===== src/rtl/countdown_sched_pkg.sv =====
// countdown_sched_pkg
//   Shared definitions for the countdown scheduler:
//   - sched_state_e : FSM state encoding (IDLE, LOAD, COUNT, DONE)
//   - NREQ_DEF      : default number of requesters
//   - W_DEF         : default width of the shared down counter
//   - idx_w()       : width of a requester index (at least 1 bit)
package countdown_sched_pkg;

  localparam int NREQ_DEF = 4;
  localparam int W_DEF    = 4;

  typedef enum logic [1:0] {
    ST_IDLE  = 2'd0,
    ST_LOAD  = 2'd1,
    ST_COUNT = 2'd2,
    ST_DONE  = 2'd3
  } sched_state_e;

  // A single requester still needs a 1-bit index so that vectors are never
  // zero width.
  function automatic int idx_w(input int n);
    return (n > 1) ? $clog2(n) : 1;
  endfunction

endpackage


===== src/rtl/countdown_sched_if.sv =====
// countdown_sched_if
//   Bundles the requester-side signals of the countdown scheduler.
//   Parameters: NREQ (requesters), W (count width).
//   Signals:
//     req     [NREQ]   level requests, one bit per requester
//     ldvalue [NREQ*W] start counts, requester i on [i*W +: W]
//     grant   [NREQ]   one-hot requester being served, zero when idle
//     busy             high whenever the scheduler is not idle
//     done    [NREQ]   one-cycle pulse on the requester that finished
//     dout    [W]      current value of the shared down counter
//     state            FSM state, exported for debug and checkers
//   Handshake: req is a level request, not a valid/ready pair. A request is
//   only looked at while the scheduler is idle; once granted, the service
//   runs to completion whatever req does, and done marks the end. A
//   requester that still holds req afterwards simply competes again.
//   Modports: master = requester side (drives req/ldvalue),
//             slave  = scheduler side (drives grant/busy/done/dout/state).
interface countdown_sched_if #(
  parameter int NREQ = countdown_sched_pkg::NREQ_DEF,
  parameter int W    = countdown_sched_pkg::W_DEF
);
  import countdown_sched_pkg::*;

  logic [NREQ-1:0]   req;
  logic [NREQ*W-1:0] ldvalue;
  logic [NREQ-1:0]   grant;
  logic              busy;
  logic [NREQ-1:0]   done;
  logic [W-1:0]      dout;
  sched_state_e      state;

  modport master (
    output req, ldvalue,
    input  grant, busy, done, dout, state
  );

  modport slave (
    input  req, ldvalue,
    output grant, busy, done, dout, state
  );

endinterface


===== src/rtl/sched_down_cnt.sv =====
// sched_down_cnt
//   Loadable down counter shared by all requesters.
//   Ports:
//     clk     clock
//     rst     asynchronous active-high reset, clears dout to 0
//     ld      load ldvalue (has priority over en)
//     en      decrement by one
//     ldvalue start value
//     dout    current count
module sched_down_cnt #(
  parameter int W = countdown_sched_pkg::W_DEF
) (
  input  logic         clk,
  input  logic         rst,
  input  logic         ld,
  input  logic         en,
  input  logic [W-1:0] ldvalue,
  output logic [W-1:0] dout
);
  import countdown_sched_pkg::*;

  // The zero guard keeps the count from wrapping to all-ones even if en is
  // left high at zero.
  always_ff @(posedge clk or posedge rst) begin
    if (rst) begin
      dout <= '0;
    end else if (ld) begin
      dout <= ldvalue;
    end else if (en && (dout != '0)) begin
      dout <= dout - W'(1);
    end
  end

endmodule


===== src/rtl/countdown_sched.sv =====
// countdown_sched
//   Round-robin scheduler granting one requester at a time a countdown
//   service on a shared down counter.
//   Ports:
//     clk  clock
//     rst  asynchronous active-high reset
//     bus  countdown_sched_if.slave: req/ldvalue in; grant/busy/done/dout/
//          state out
//   Parameters NREQ and W must match those of the connected interface.
//   Service timeline for a request sampled in IDLE at edge T with start
//   count N: LOAD after T, counter = N after T+1, counter = 0 after T+1+N,
//   DONE after T+2+N, back in IDLE after T+3+N.
module countdown_sched #(
  parameter int NREQ = countdown_sched_pkg::NREQ_DEF,
  parameter int W    = countdown_sched_pkg::W_DEF
) (
  input  logic              clk,
  input  logic              rst,
  countdown_sched_if.slave  bus
);
  import countdown_sched_pkg::*;

  localparam int IW = idx_w(NREQ);

  sched_state_e    state_q, state_d;
  logic [NREQ-1:0] grant_q, grant_d;
  logic [IW-1:0]   gidx_q, gidx_d;
  logic [IW-1:0]   ptr_q, ptr_d;
  logic            pick_valid;
  logic [IW-1:0]   pick_idx;
  logic            cnt_ld, cnt_en;
  logic [W-1:0]    cnt_ldvalue;
  logic [W-1:0]    cnt_val;

  // (base + off) mod NREQ, valid for off < NREQ; works for any NREQ,
  // not only powers of two.
  function automatic logic [IW-1:0] wrap_idx(input logic [IW-1:0] base,
                                             input int off);
    int s;
    s = int'(base) + off;
    if (s >= NREQ) s = s - NREQ;
    return s[IW-1:0];
  endfunction

  // Round-robin pick: first set req bit at or after ptr, wrapping.
  always_comb begin
    pick_valid = 1'b0;
    pick_idx   = '0;
    for (int i = 0; i < NREQ; i++) begin
      if (!pick_valid && bus.req[wrap_idx(ptr_q, i)]) begin
        pick_valid = 1'b1;
        pick_idx   = wrap_idx(ptr_q, i);
      end
    end
  end

  // FSM state register.
  always_ff @(posedge clk or posedge rst) begin
    if (rst) begin
      state_q <= ST_IDLE;
    end else begin
      state_q <= state_d;
    end
  end

  // FSM next state and datapath controls.
  always_comb begin
    state_d = state_q;
    grant_d = grant_q;
    gidx_d  = gidx_q;
    ptr_d   = ptr_q;
    cnt_ld  = 1'b0;
    cnt_en  = 1'b0;
    case (state_q)
      ST_IDLE: begin
        if (pick_valid) begin
          state_d = ST_LOAD;
          grant_d = NREQ'(1) << pick_idx;
          gidx_d  = pick_idx;
        end
      end
      ST_LOAD: begin
        cnt_ld  = 1'b1;
        state_d = ST_COUNT;
      end
      ST_COUNT: begin
        // A zero count still spends this one cycle here before DONE.
        if (cnt_val != '0) begin
          cnt_en = 1'b1;
        end else begin
          state_d = ST_DONE;
        end
      end
      ST_DONE: begin
        state_d = ST_IDLE;
        grant_d = '0;
        ptr_d   = wrap_idx(gidx_q, 1);
      end
      default: begin
        state_d = ST_IDLE;
        grant_d = '0;
      end
    endcase
  end

  // Grant, granted index and round-robin pointer.
  always_ff @(posedge clk or posedge rst) begin
    if (rst) begin
      grant_q <= '0;
      gidx_q  <= '0;
      ptr_q   <= '0;
    end else begin
      grant_q <= grant_d;
      gidx_q  <= gidx_d;
      ptr_q   <= ptr_d;
    end
  end

  assign cnt_ldvalue = bus.ldvalue[int'(gidx_q) * W +: W];

  sched_down_cnt #(.W(W)) u_cnt (
    .clk     (clk),
    .rst     (rst),
    .ld      (cnt_ld),
    .en      (cnt_en),
    .ldvalue (cnt_ldvalue),
    .dout    (cnt_val)
  );

  // done and busy decode straight from the state register, so reset clears
  // them without waiting for a clock edge.
  assign bus.grant = grant_q;
  assign bus.busy  = (state_q != ST_IDLE);
  assign bus.done  = (state_q == ST_DONE) ? grant_q : '0;
  assign bus.dout  = cnt_val;
  assign bus.state = state_q;

endmodule


===== src/flat_wrapper.sv =====
// flat-port wrapper written by rule: the top's interface ports become plain ports
module countdown_sched_flat import countdown_sched_pkg::*;
#(
  parameter int NREQ = countdown_sched_pkg::NREQ_DEF,
  parameter int W    = countdown_sched_pkg::W_DEF
)
  (clk, rst, bus_req, bus_ldvalue, bus_grant, bus_busy, bus_done, bus_dout, bus_state);
  countdown_sched_if #(.NREQ(NREQ), .W(W)) bus_i ();
  input  logic clk;
  input  logic rst;
  input wire logic [$bits(bus_i.req)-1:0] bus_req;
  input wire logic [$bits(bus_i.ldvalue)-1:0] bus_ldvalue;
  output wire logic [$bits(bus_i.grant)-1:0] bus_grant;
  output wire logic [$bits(bus_i.busy)-1:0] bus_busy;
  output wire logic [$bits(bus_i.done)-1:0] bus_done;
  output wire logic [$bits(bus_i.dout)-1:0] bus_dout;
  output wire logic [$bits(bus_i.state)-1:0] bus_state;
  assign bus_i.req = bus_req;
  assign bus_i.ldvalue = bus_ldvalue;
  assign bus_grant = bus_i.grant;
  assign bus_busy = bus_i.busy;
  assign bus_done = bus_i.done;
  assign bus_dout = bus_i.dout;
  assign bus_state = bus_i.state;
  countdown_sched #(.NREQ(NREQ), .W(W)) u_core (.clk(clk), .rst(rst), .bus(bus_i));
endmodule

===== config.mk =====
export PLATFORM = ihp-sg13g2
export DESIGN_NAME = countdown_sched_flat
export DESIGN_NICKNAME = d
export VERILOG_FILES = /design/src/rtl/countdown_sched_pkg.sv /design/src/rtl/countdown_sched_if.sv /design/src/rtl/sched_down_cnt.sv /design/src/rtl/countdown_sched.sv /design/src/flat_wrapper.sv
export SDC_FILE = /design/constraint.sdc
export NUM_CORES = 1
export LEC_CHECK = 0
export ABC_AREA = 1
export BUFFER_PORTS_ARGS = -buffer_cell sg13g2_buf_2
export CORE_AREA = 18 18 81 84
export DETAILED_ROUTE_END_ITERATION = 16
export DIE_AREA = 0 0 99 102
export PLACE_DENSITY_LB_ADDON = 0.2
export SYNTH_ARGS = -nofsm -noshare
export SYNTH_HDL_FRONTEND = slang
export SYNTH_HIERARCHICAL = 1
export SYNTH_SLANG_ARGS = --single-unit

===== constraint.sdc =====
create_clock -name clk -period 3.23 [get_ports clk]
set_input_delay 0.4845 -clock clk [delete_from_list [all_inputs] [get_ports clk]]
set_output_delay 0.4845 -clock clk [all_outputs]
set_load 0.01 [all_outputs]

==> flow_metrics.env, run 1 <==
export IMPL_status="finished, final reports clean"
export IMPL_critPathRequiredTime_ps=3290
export IMPL_critPathBufInv=3
export IMPL_tns_ps=0
export IMPL_grt_pass1_wl_um=6700
export IMPL_p_total_uw=970
export IMPL_slew_headroom_pct=89.7
export IMPL_wl_metal3_um=1650
export IMPL_post_route_cell_area_sq_um=2320
export IMPL_port_buffers=36
export IMPL_yosysWarnings=5
export IMPL_fp_dieW_um=99
export IMPL_nWellTaps=0
export IMPL_clk_latency_ps=170
export IMPL_clockBufferDepth=2
export IMPL_syn_cell_area_sq_um=2000
export IMPL_critPathMaxStageDelay_ps=240
export IMPL_cts_clk_slew_worst_paths_ps=70
export IMPL_crit_path_end_kind="flip-flop"
export IMPL_regArea_sq_um=686
export IMPL_drt_iter0_markers=63
export IMPL_min_period_ps=1390
export IMPL_hpwl_um=3560
export IMPL_grt_setup_unrepaired="no"
export IMPL_synth_ff_type="dfrbpq_1"
export IMPL_ant_nets=0
export IMPL_cts_hold_buf=0
export IMPL_holdWs_ps=328
export IMPL_synth_cell_types=22
export IMPL_yosys_area_share_simple_pct=42.6
export IMPL_finalCritPeriodShare_pct=42.9
export IMPL_critPathMostFrequentCell="nand2_1"
export IMPL_overflow=0
export IMPL_place_inst=206
export IMPL_via_per_inst=5.71
export IMPL_avgSynthCellArea_sq_um=11.8
export IMPL_ys_seq_area_share_pct=34.4
export IMPL_wl_um=4240
export IMPL_clock_sinks=14
export IMPL_setup_slack_ps=1840
export IMPL_cp_max_fo=8
export IMPL_top_layer="Metal5"
export IMPL_wl_per_cell_um=20.3
export IMPL_drv_slew=0
export IMPL_postCtsSetupRepairBufs=0
export IMPL_path_cells="buf_1 -> inv_2 -> nand2_1 -> nand2_1 -> inv_1 -> nand2_1 -> nor2_1 -> nand2_1 -> nand3_1 -> nand2_2 -> nor2_2 -> nand2_1 -> nand2_1"
export IMPL_io_pins=37
export IMPL_mostFrequentLayoutCells="nand2_1 (52), buf_2 (39), inv_1 (20)"
export IMPL_fillers=232
export IMPL_synth_top_area_share_pct=34.4
export IMPL_post_dp_cell_area_sq_um=2290
export IMPL_synth_comb_area_leader="simple AND/OR/NAND/NOR gates"
export IMPL_core_sq_um=4010
export IMPL_cts_resized=0
export IMPL_max_cap_viol_count=0
export IMPL_synth_mux_area_share_pct=0
export IMPL_synthTopCellsByArea="dfrbpq_1 (34%), nand2_1 (19%), nor2_1 (6.2%)"
export IMPL_layout_drive_gt1_share_pct=29.2
export IMPL_setup_violations=0
export IMPL_die_area_sq_um=10100
export IMPL_fp_row_count=17
export IMPL_syn_nets=191
export IMPL_syn_inst=169
export IMPL_drv_fanout=0
export IMPL_power_density_nw_per_um2=418
export IMPL_grt_use_total_pct=5.87
export IMPL_synth_xor_area_share_pct=2.18
export IMPL_htreeDepth=1
export IMPL_wl_metal2_um=2380
export IMPL_worst_slew_pin_slew_ps=258
export IMPL_cp_arrival_ps=1450
export IMPL_critPathKind="reg2reg"
export IMPL_yosys_area_top_type="dfrbpq_1"
export IMPL_utilization_pct=57.8
export IMPL_grt_antenna_before_repair=0
export IMPL_slowest_stage="dfrbpq_1"
export IMPL_final_nets=233
export IMPL_crit_family="simple AND/OR/NAND/NOR gates"
export IMPL_dp_slack_ps=1820
export IMPL_worst_clock_skew_ps=3.03
export IMPL_root_buffer="buf_2"
export IMPL_final_cells=209
export IMPL_drt_pass1_iterations=4
export IMPL_cts_made_buffers=3
export IMPL_p_leak_nw=116
export IMPL_drc=0
export IMPL_die_h_um=102
export IMPL_first_global_vias=1123
export IMPL_grt_max_degree=9
export IMPL_initial_utilization_pct=49.8
export IMPL_synth_compound_area_share_pct=11.6
export IMPL_multi_input_area_sq_um=1130
export IMPL_hold_viol=0
export IMPL_vias=1193
export IMPL_vdd_drop_max_v=0.00523
export IMPL_wl_metal4_um=195
export IMPL_min_path_type="reg2reg"
export IMPL_final_common_cell="nand2_1"
export IMPL_areaGrowthSynthToFinish_pct=16.2
export IMPL_num_antenna_cells=0
export IMPL_synth_seq_cells=14
export IMPL_fmax_mhz=721
export IMPL_place_congestion=0.510
export IMPL_cts_tree="done"
export IMPL_crit_path_start_kind="flip-flop"
[final cells by class]
class / instances / area share [%]
timing repair buffer: 39 / 15.0
clock buffer: 3 / 1.17
multi-input combinational: 130 / 48.6
inverter: 23 / 5.63
sequential: 14 / 29.6
[sequential cells by signal, summed over array words and instances (netlist names)]
| signal | flops |
|---|---|
| u_core/u_cnt/dout | 4 |
| u_core/gidx_q | 2 |
| u_core/ptr_q | 2 |
| u_core/bus.grant | 4 |
| u_core/bus.state | 2 |
[path summary, 6_finish.rpt]
path / from / cells after the start / to / slack (ps)
min in group asynchronous: rst / 2 / u_core/bus.state[0] / 560
min: u_core/bus.grant[3] / 2 / u_core/bus.grant[3] / 330
max reg2reg: u_core/ptr_q[0] / 13 / u_core/bus.grant[3] / 1840
max in group asynchronous: rst / 3 / u_core/ptr_q[0] / 2370
max: u_core/ptr_q[0] / 13 / u_core/bus.grant[3] / 1840
min reg2reg: u_core/bus.grant[3] / 2 / u_core/bus.grant[3] / 330
[cells in the mapped netlist (all sizes together), types with 2 or more instances]
| cell | instances |
|---|---|
| nor2b | 5 |
| o21ai | 7 |
| xnor2 | 2 |
| dfrbpq | 14 |
| nand3 | 7 |
| nor3 | 2 |
| a22oi | 5 |
| nor2 | 24 |
| inv | 23 |
| buf | 2 |
| a21oi | 12 |
| nand2 | 62 |
[cell families after synthesis]
group	after synthesis
AND/OR/NAND/NOR	103
buffers and inverters	25
AO/OA/AOI/OAI	24
flip-flops	14
XOR/XNOR	3
[report_power, final]
part           total [mW]  switching, mW  internal (mW)
Combinational       0.517          0.322          0.196
Sequential          0.402         0.0597          0.342
Clock              0.0506         0.0318         0.0187
[worst min-delay path, stage by stage, from the launching register on]
cell and delay [ps]:
dfrbpq_1 210, nand2_1 40, nand2_1 50
[routing by layer]
metal | track usage (%) | vias to the layer above
Metal5 | 0 | -
Metal4 | 0 | 2
Metal3 | 8.51 | 54
Metal2 | 15.7 | 517
Metal1 | - | 620
(Power assumes the default switching activity.)
==> run 2, diff against run 1 <==
==> constraint.sdc (replaced) <==
create_clock -name clk -period 1.3 [get_ports clk]
set_input_delay 0.195 -clock clk [delete_from_list [all_inputs] [get_ports clk]]
set_output_delay 0.195 -clock clk [all_outputs]
set_load 0.01 [all_outputs]
==> run 2 against run 1 <==
- count of clock-buffer cells in the layout unchanged
- non-clock buffer count is 3 higher
- core utilization increased by 0.63 points
- sequential power is 150% higher
- critical path type unchanged
- worst hold slack worse by 68 ps
- critical endpoint is now u_core/bus.grant[1]
- clock skew down 1.4 ps
==> flow_metrics.env, run 2 (synthesized netlist as in run 1, its figures left out) <==
export IMPL_status="finished, final reports clean"
export IMPL_drt_iter0_markers=68
export IMPL_fmax_mhz=864
export IMPL_root_buffer="buf_2"
export IMPL_grt_max_degree=9
export IMPL_vias=1122
export IMPL_clockBufferDepth=2
export IMPL_grt_antenna_before_repair=0
export IMPL_critPathMaxStageDelay_ps=240
export IMPL_holdWs_ps=260
export IMPL_layout_drive_gt1_share_pct=29.7
export IMPL_io_pins=37
export IMPL_fp_dieW_um=99
export IMPL_grt_busiest_layer="Metal2"
export IMPL_critPathLaunch="u_core/ptr_q[0]"
export IMPL_wl_um=4070
export IMPL_place_congestion=0.509
export IMPL_hpwl_um=3490
export IMPL_clk_latency_ps=170
export IMPL_mostFrequentLayoutCells="nand2_1 (52), buf_2 (40), inv_1 (20)"
export IMPL_critPathMostFrequentCell="nand2_1"
export IMPL_ant_nets=0
export IMPL_p_total_mw=2.42
export IMPL_cts_tree="done"
export IMPL_die_area_sq_um=10100
export IMPL_sw_frac_of_total_pct=42.0
export IMPL_drv_slew=0
export IMPL_max_cap_viol_count=0
export IMPL_p_int_mw=1.40
export IMPL_fp_row_count=17
export IMPL_power_density_nw_per_um2=1030
export IMPL_via_per_inst=5.29
export IMPL_rr_startpoint="u_core/ptr_q[0]"
export IMPL_slew_headroom_pct=90.2
export IMPL_cp_arrival_ps=1220
export IMPL_tns_ps=0
export IMPL_slowest_stage="dfrbpq_2"
export IMPL_drc=0
export IMPL_min_path_type="in2async"
export IMPL_path_cells="buf_2 -> nand2_2 -> nand2_1 -> inv_1 -> nand2_1 -> nor2_1 -> nand2_1 -> nand3_1 -> nand2_2 -> nor2_2 -> nand2_1 -> nand2_1"
export IMPL_cp_max_fo=7
export IMPL_first_global_vias=1134
export IMPL_grt_use_total_pct=5.68
export IMPL_initial_utilization_pct=49.8
export IMPL_port_buffers=36
export IMPL_nWellTaps=0
export IMPL_final_nets=236
export IMPL_p_seq_share_pct=41.4
export IMPL_cts_clk_slew_worst_paths_ps=80
export IMPL_critPathKind="reg2reg"
export IMPL_drv_fanout=0
export IMPL_power_share_clock_pct=5.4
export IMPL_metal4_usage_pct=0
export IMPL_crit_path_end_kind="flip-flop"
export IMPL_areaGrowthSynthToFinish_pct=17.5
export IMPL_die_h_um=102
export IMPL_grt_use_metal3_pct=8.81
export IMPL_setup_slack_ps=142
export IMPL_clock_sinks=14
export IMPL_crit_family="simple AND/OR/NAND/NOR gates"
export IMPL_min_period_ps=1160
export IMPL_wl_per_cell_um=19.2
export IMPL_pwr_share_comb_pct=53.2
export IMPL_setup_violations=0
export IMPL_p_leak_nw=111
export IMPL_critPathRequiredTime_ps=1360
export IMPL_core_sq_um=4010
export IMPL_num_antenna_cells=0
export IMPL_dp_slack_ps=84.7
export IMPL_crit_path_start_kind="flip-flop"
export IMPL_overflow=0
export IMPL_worst_slew_pin_slew_ps=245
export IMPL_finalCritPeriodShare_pct=89.1
export IMPL_worst_clock_skew_ps=1.63
export IMPL_vdd_drop_max_v=0.0107
export IMPL_grt_setup_unrepaired="no"
export IMPL_grt_pass1_wl_um=6610
export IMPL_final_common_cell="nand2_1"
export IMPL_drt_pass1_iterations=4
export IMPL_cts_made_buffers=3
export IMPL_p_sw_mw=1.02
export IMPL_use_metal2_pct=14.5
export IMPL_critPathBufInv=2
export IMPL_fillers=257
export IMPL_hold_viol=0
export IMPL_htreeDepth=1
run 2: cell types whose count changed in the layout (fill, tap and decap cells not counted):
| cell | delta |
|---|---|
| buf_2 | +1 |
| dfrbpq_1 | -1 |
| dfrbpq_2 | +1 |
| buf_1 | +2 |
run 2: cell type report:
cell class                 instances  area (sq um)  share of cell area [%]
multi-input combinational        130          1130                    48.1
sequential                        14           688                    29.3
timing repair buffer              42           372                    15.9
inverter                          23           131                    5.57
clock buffer                       3          27.2                    1.16
run 2: timing repair:
item / 4_1_cts / 5_1_grt
hold buffers: 0 / 0
endpoints found under the setup margin: 0 / 4
setup buffers: 0 / 0
gates resized for setup: 0 / 2
run 2: worst reg2reg max path: stages, from the launching register on:
cell	delay (ps)
dfrbpq_2	240
buf_2	120
nand2_2	40
nand2_1	70
inv_1	70
nand2_1	90
nor2_1	80
nand2_1	60
nand3_1	70
nand2_2	70
nor2_2	60
nand2_1	60
nand2_1	40
run 2: routing by layer:
| metal | vias up | routed length [um] |
|---|---|---|
| Metal5 | - | 0 |
| Metal4 | 0 | 18 |
| Metal2 | 487 | 2460 |
| Metal3 | 6 | 1590 |
| Metal1 | 629 | - |
run 2: worst paths after layout:
kind                                              to  slack, ps  cells after the start
worst max-delay path             u_core/bus.grant[1]        140                     12
worst min-delay path             u_core/bus.state[0]        260                      2
worst max register to register   u_core/bus.grant[1]        140                     12
worst min register to register   u_core/bus.grant[1]        320                      2
max in group asynchronous            u_core/ptr_q[1]        750                      3
min in group clk                u_core/u_cnt/dout[3]        300                      5
run 2: stage by stage:
step                cell area (sq um)  util, %  cells
global route                     2340     58.5    212
floorplan                        2000        -    169
global placement                 2310     57.7    209
CTS                              2340     58.4    212
detailed placement               2310     57.7    209
finish                           2340     58.5    212
run 2: power groups by stage:
stage          combinational [mW]  clock, mW  sequential, mW
5_1_grt                      1.46      0.148            1.02
4_1_cts                      1.28      0.135           0.992
6_report                     1.29      0.131            1.00
2_1_floorplan               0.976          0           0.989
3_5_place_dp                 1.28          0            1.00
3_3_place_gp                 1.24          0           0.995
==> run 3, diff against run 2 <==
--- a/config.mk
+++ b/config.mk
@@ -11,6 +11,7 @@
 export DETAILED_ROUTE_END_ITERATION = 16
 export DIE_AREA = 0 0 99 102
 export PLACE_DENSITY_LB_ADDON = 0.2
+export RECOVER_POWER = 50
 export SYNTH_ARGS = -nofsm -noshare
 export SYNTH_HDL_FRONTEND = slang
 export SYNTH_HIERARCHICAL = 1
==> run 3 against run 2 <==
- critical path depth unchanged
- count of clock-buffer cells in the layout unchanged
- largest cell class unchanged
- highest routed layer unchanged
- routed wire length about the same
- fmax decreased by 1.3%
- cell area decreased by 0.70%
- power decreased by 0.83%
==> flow_metrics.env, run 3 (synthesized netlist as in run 1, its figures left out) <==
export IMPL_initial_utilization_pct=49.8
export IMPL_drv_fanout=0
export IMPL_grt_use_total_pct=5.68
export IMPL_via_per_inst=5.32
export IMPL_vias=1128
export IMPL_setup_violations=0
export IMPL_crit_family="simple AND/OR/NAND/NOR gates"
export IMPL_layout_drive_gt1_share_pct=25.9
export IMPL_max_cap_viol_count=0
export IMPL_cts_resized=0
export IMPL_port_buffers=36
export IMPL_min_path_type="in2async"
export IMPL_ant_nets=0
export IMPL_hold_viol=0
export IMPL_final_common_cell="nand2_1"
export IMPL_die_h_um=102
export IMPL_slowest_stage="dfrbpq_2"
export IMPL_critPathMostFrequentCell="nand2_1"
export IMPL_nWellTaps=0
export IMPL_die_area_sq_um=10100
export IMPL_cts_made_buffers=3
export IMPL_power_density_nw_per_um2=1030
export IMPL_path_cells="buf_2 -> nand2_2 -> nand2_1 -> inv_1 -> nand2_1 -> nor2_1 -> nand2_1 -> nand3_1 -> nand2_2 -> nor2_2 -> nand2_1 -> nand2_1"
export IMPL_status="finished, final reports clean"
export IMPL_drv_slew=0
export IMPL_vdd_drop_max_v=0.00708
export IMPL_first_global_vias=1134
export IMPL_worst_slew_pin_slew_ps=245
export IMPL_crit_path_end_kind="flip-flop"
export IMPL_num_antenna_cells=0
export IMPL_critPathKind="reg2reg"
export IMPL_wl_um=4070
export IMPL_wl_metal3_um=1600
export IMPL_clock_sinks=14
export IMPL_finalCritPeriodShare_pct=90.2
export IMPL_drc=0
export IMPL_clockBufferDepth=2
export IMPL_critPathBufInv=2
export IMPL_cp_max_fo=7
export IMPL_final_nets=236
export IMPL_holdWs_ps=266
export IMPL_critPathRequiredTime_ps=1370
export IMPL_fp_row_count=17
export IMPL_grt_antenna_before_repair=0
export IMPL_grt_pass1_wl_um=6610
export IMPL_place_congestion=0.509
export IMPL_cp_arrival_ps=1240
export IMPL_wl_per_cell_um=19.2
export IMPL_fp_dieW_um=99
export IMPL_tns_ps=0
export IMPL_drt_pass1_iterations=4
export IMPL_drt_iter0_markers=54
export IMPL_io_pins=37
export IMPL_wl_metal4_um=21
export IMPL_p_leak_nw=112
export IMPL_min_period_ps=1170
export IMPL_postCtsSetupRepairBufs=0
export IMPL_areaGrowthSynthToFinish_pct=16.6
export IMPL_cts_tree="done"
export IMPL_fmax_mhz=853
export IMPL_fillers=256
export IMPL_crit_path_start_kind="flip-flop"
export IMPL_grt_setup_unrepaired="no"
export IMPL_cts_clk_slew_worst_paths_ps=80
export IMPL_cts_hold_buf=0
export IMPL_root_buffer="buf_2"
export IMPL_hpwl_um=3490
export IMPL_core_sq_um=4010
export IMPL_clk_latency_ps=170
export IMPL_htreeDepth=1
export IMPL_wl_metal2_um=2450
export IMPL_grt_max_degree=9
export IMPL_overflow=0
export IMPL_slew_headroom_pct=90.2
export IMPL_critPathMaxStageDelay_ps=240
export IMPL_worst_clock_skew_ps=2.20
export IMPL_mostFrequentLayoutCells="nand2_1 (53), buf_2 (33), inv_1 (20)"
[run 3: cell count changes in the layout (fill, tap and decap cells not counted)]
cell,before,now
buf_1,5,12
buf_2,40,33
nand2_1,52,53
nand2_2,10,9
[run 3: cell type report]
class                   instances  area, sq um  area share, %
inverters                      23          131           5.61
multi-input cells             130         1120           48.2
repair buffers                 42          359           15.4
flip-flops and latches         14          688           29.5
clock buffers                   3         27.2           1.17
[run 3: per-layer routing]
metal / part of all wire [%] / track usage, %
Metal5: 0 / 0
Metal2: 60 / 14.5
Metal4: 0.52 / 0
Metal3: 39 / 8.81
[run 3: stage by stage]
step / utilization [%] / instance area, sq um / std cells / setup WS, ps / power [mW]
2_1_floorplan: - / 2000 / 169 / 288 / 1.96
3_3_place_gp: 57.7 / 2310 / 209 / 138 / 2.24
3_5_place_dp: 57.7 / 2310 / 209 / 84.7 / 2.28
4_1_cts: 58.4 / 2340 / 212 / 64.2 / 2.41
5_1_grt: 58.1 / 2330 / 212 / 10.5 / 2.62
6_report: 58.1 / 2330 / 212 / 128 / 2.40
[run 3: power by group]
| part | switching, mW | total (mW) | internal (mW) |
|---|---|---|---|
| clock network | 0.0844 | 0.131 | 0.0466 |
| logic | 0.781 | 1.27 | 0.490 |
| registers | 0.143 | 0.995 | 0.852 |
| total | 1.01 | 2.40 | 1.39 |
[run 3: final timing paths]
path,cells after the start,endpoint,slack (ps),startpoint
worst min register to register,2,u_core/bus.grant[0],320,u_core/bus.grant[0]
max in group asynchronous,3,u_core/ptr_q[1],740,rst
min in group clk,5,u_core/u_cnt/dout[3],300,bus_ldvalue[3]
worst min-delay path,2,u_core/bus.state[0],270,rst
worst max register to register,12,u_core/bus.grant[1],130,u_core/ptr_q[0]
worst max-delay path,12,u_core/bus.grant[1],130,u_core/ptr_q[0]
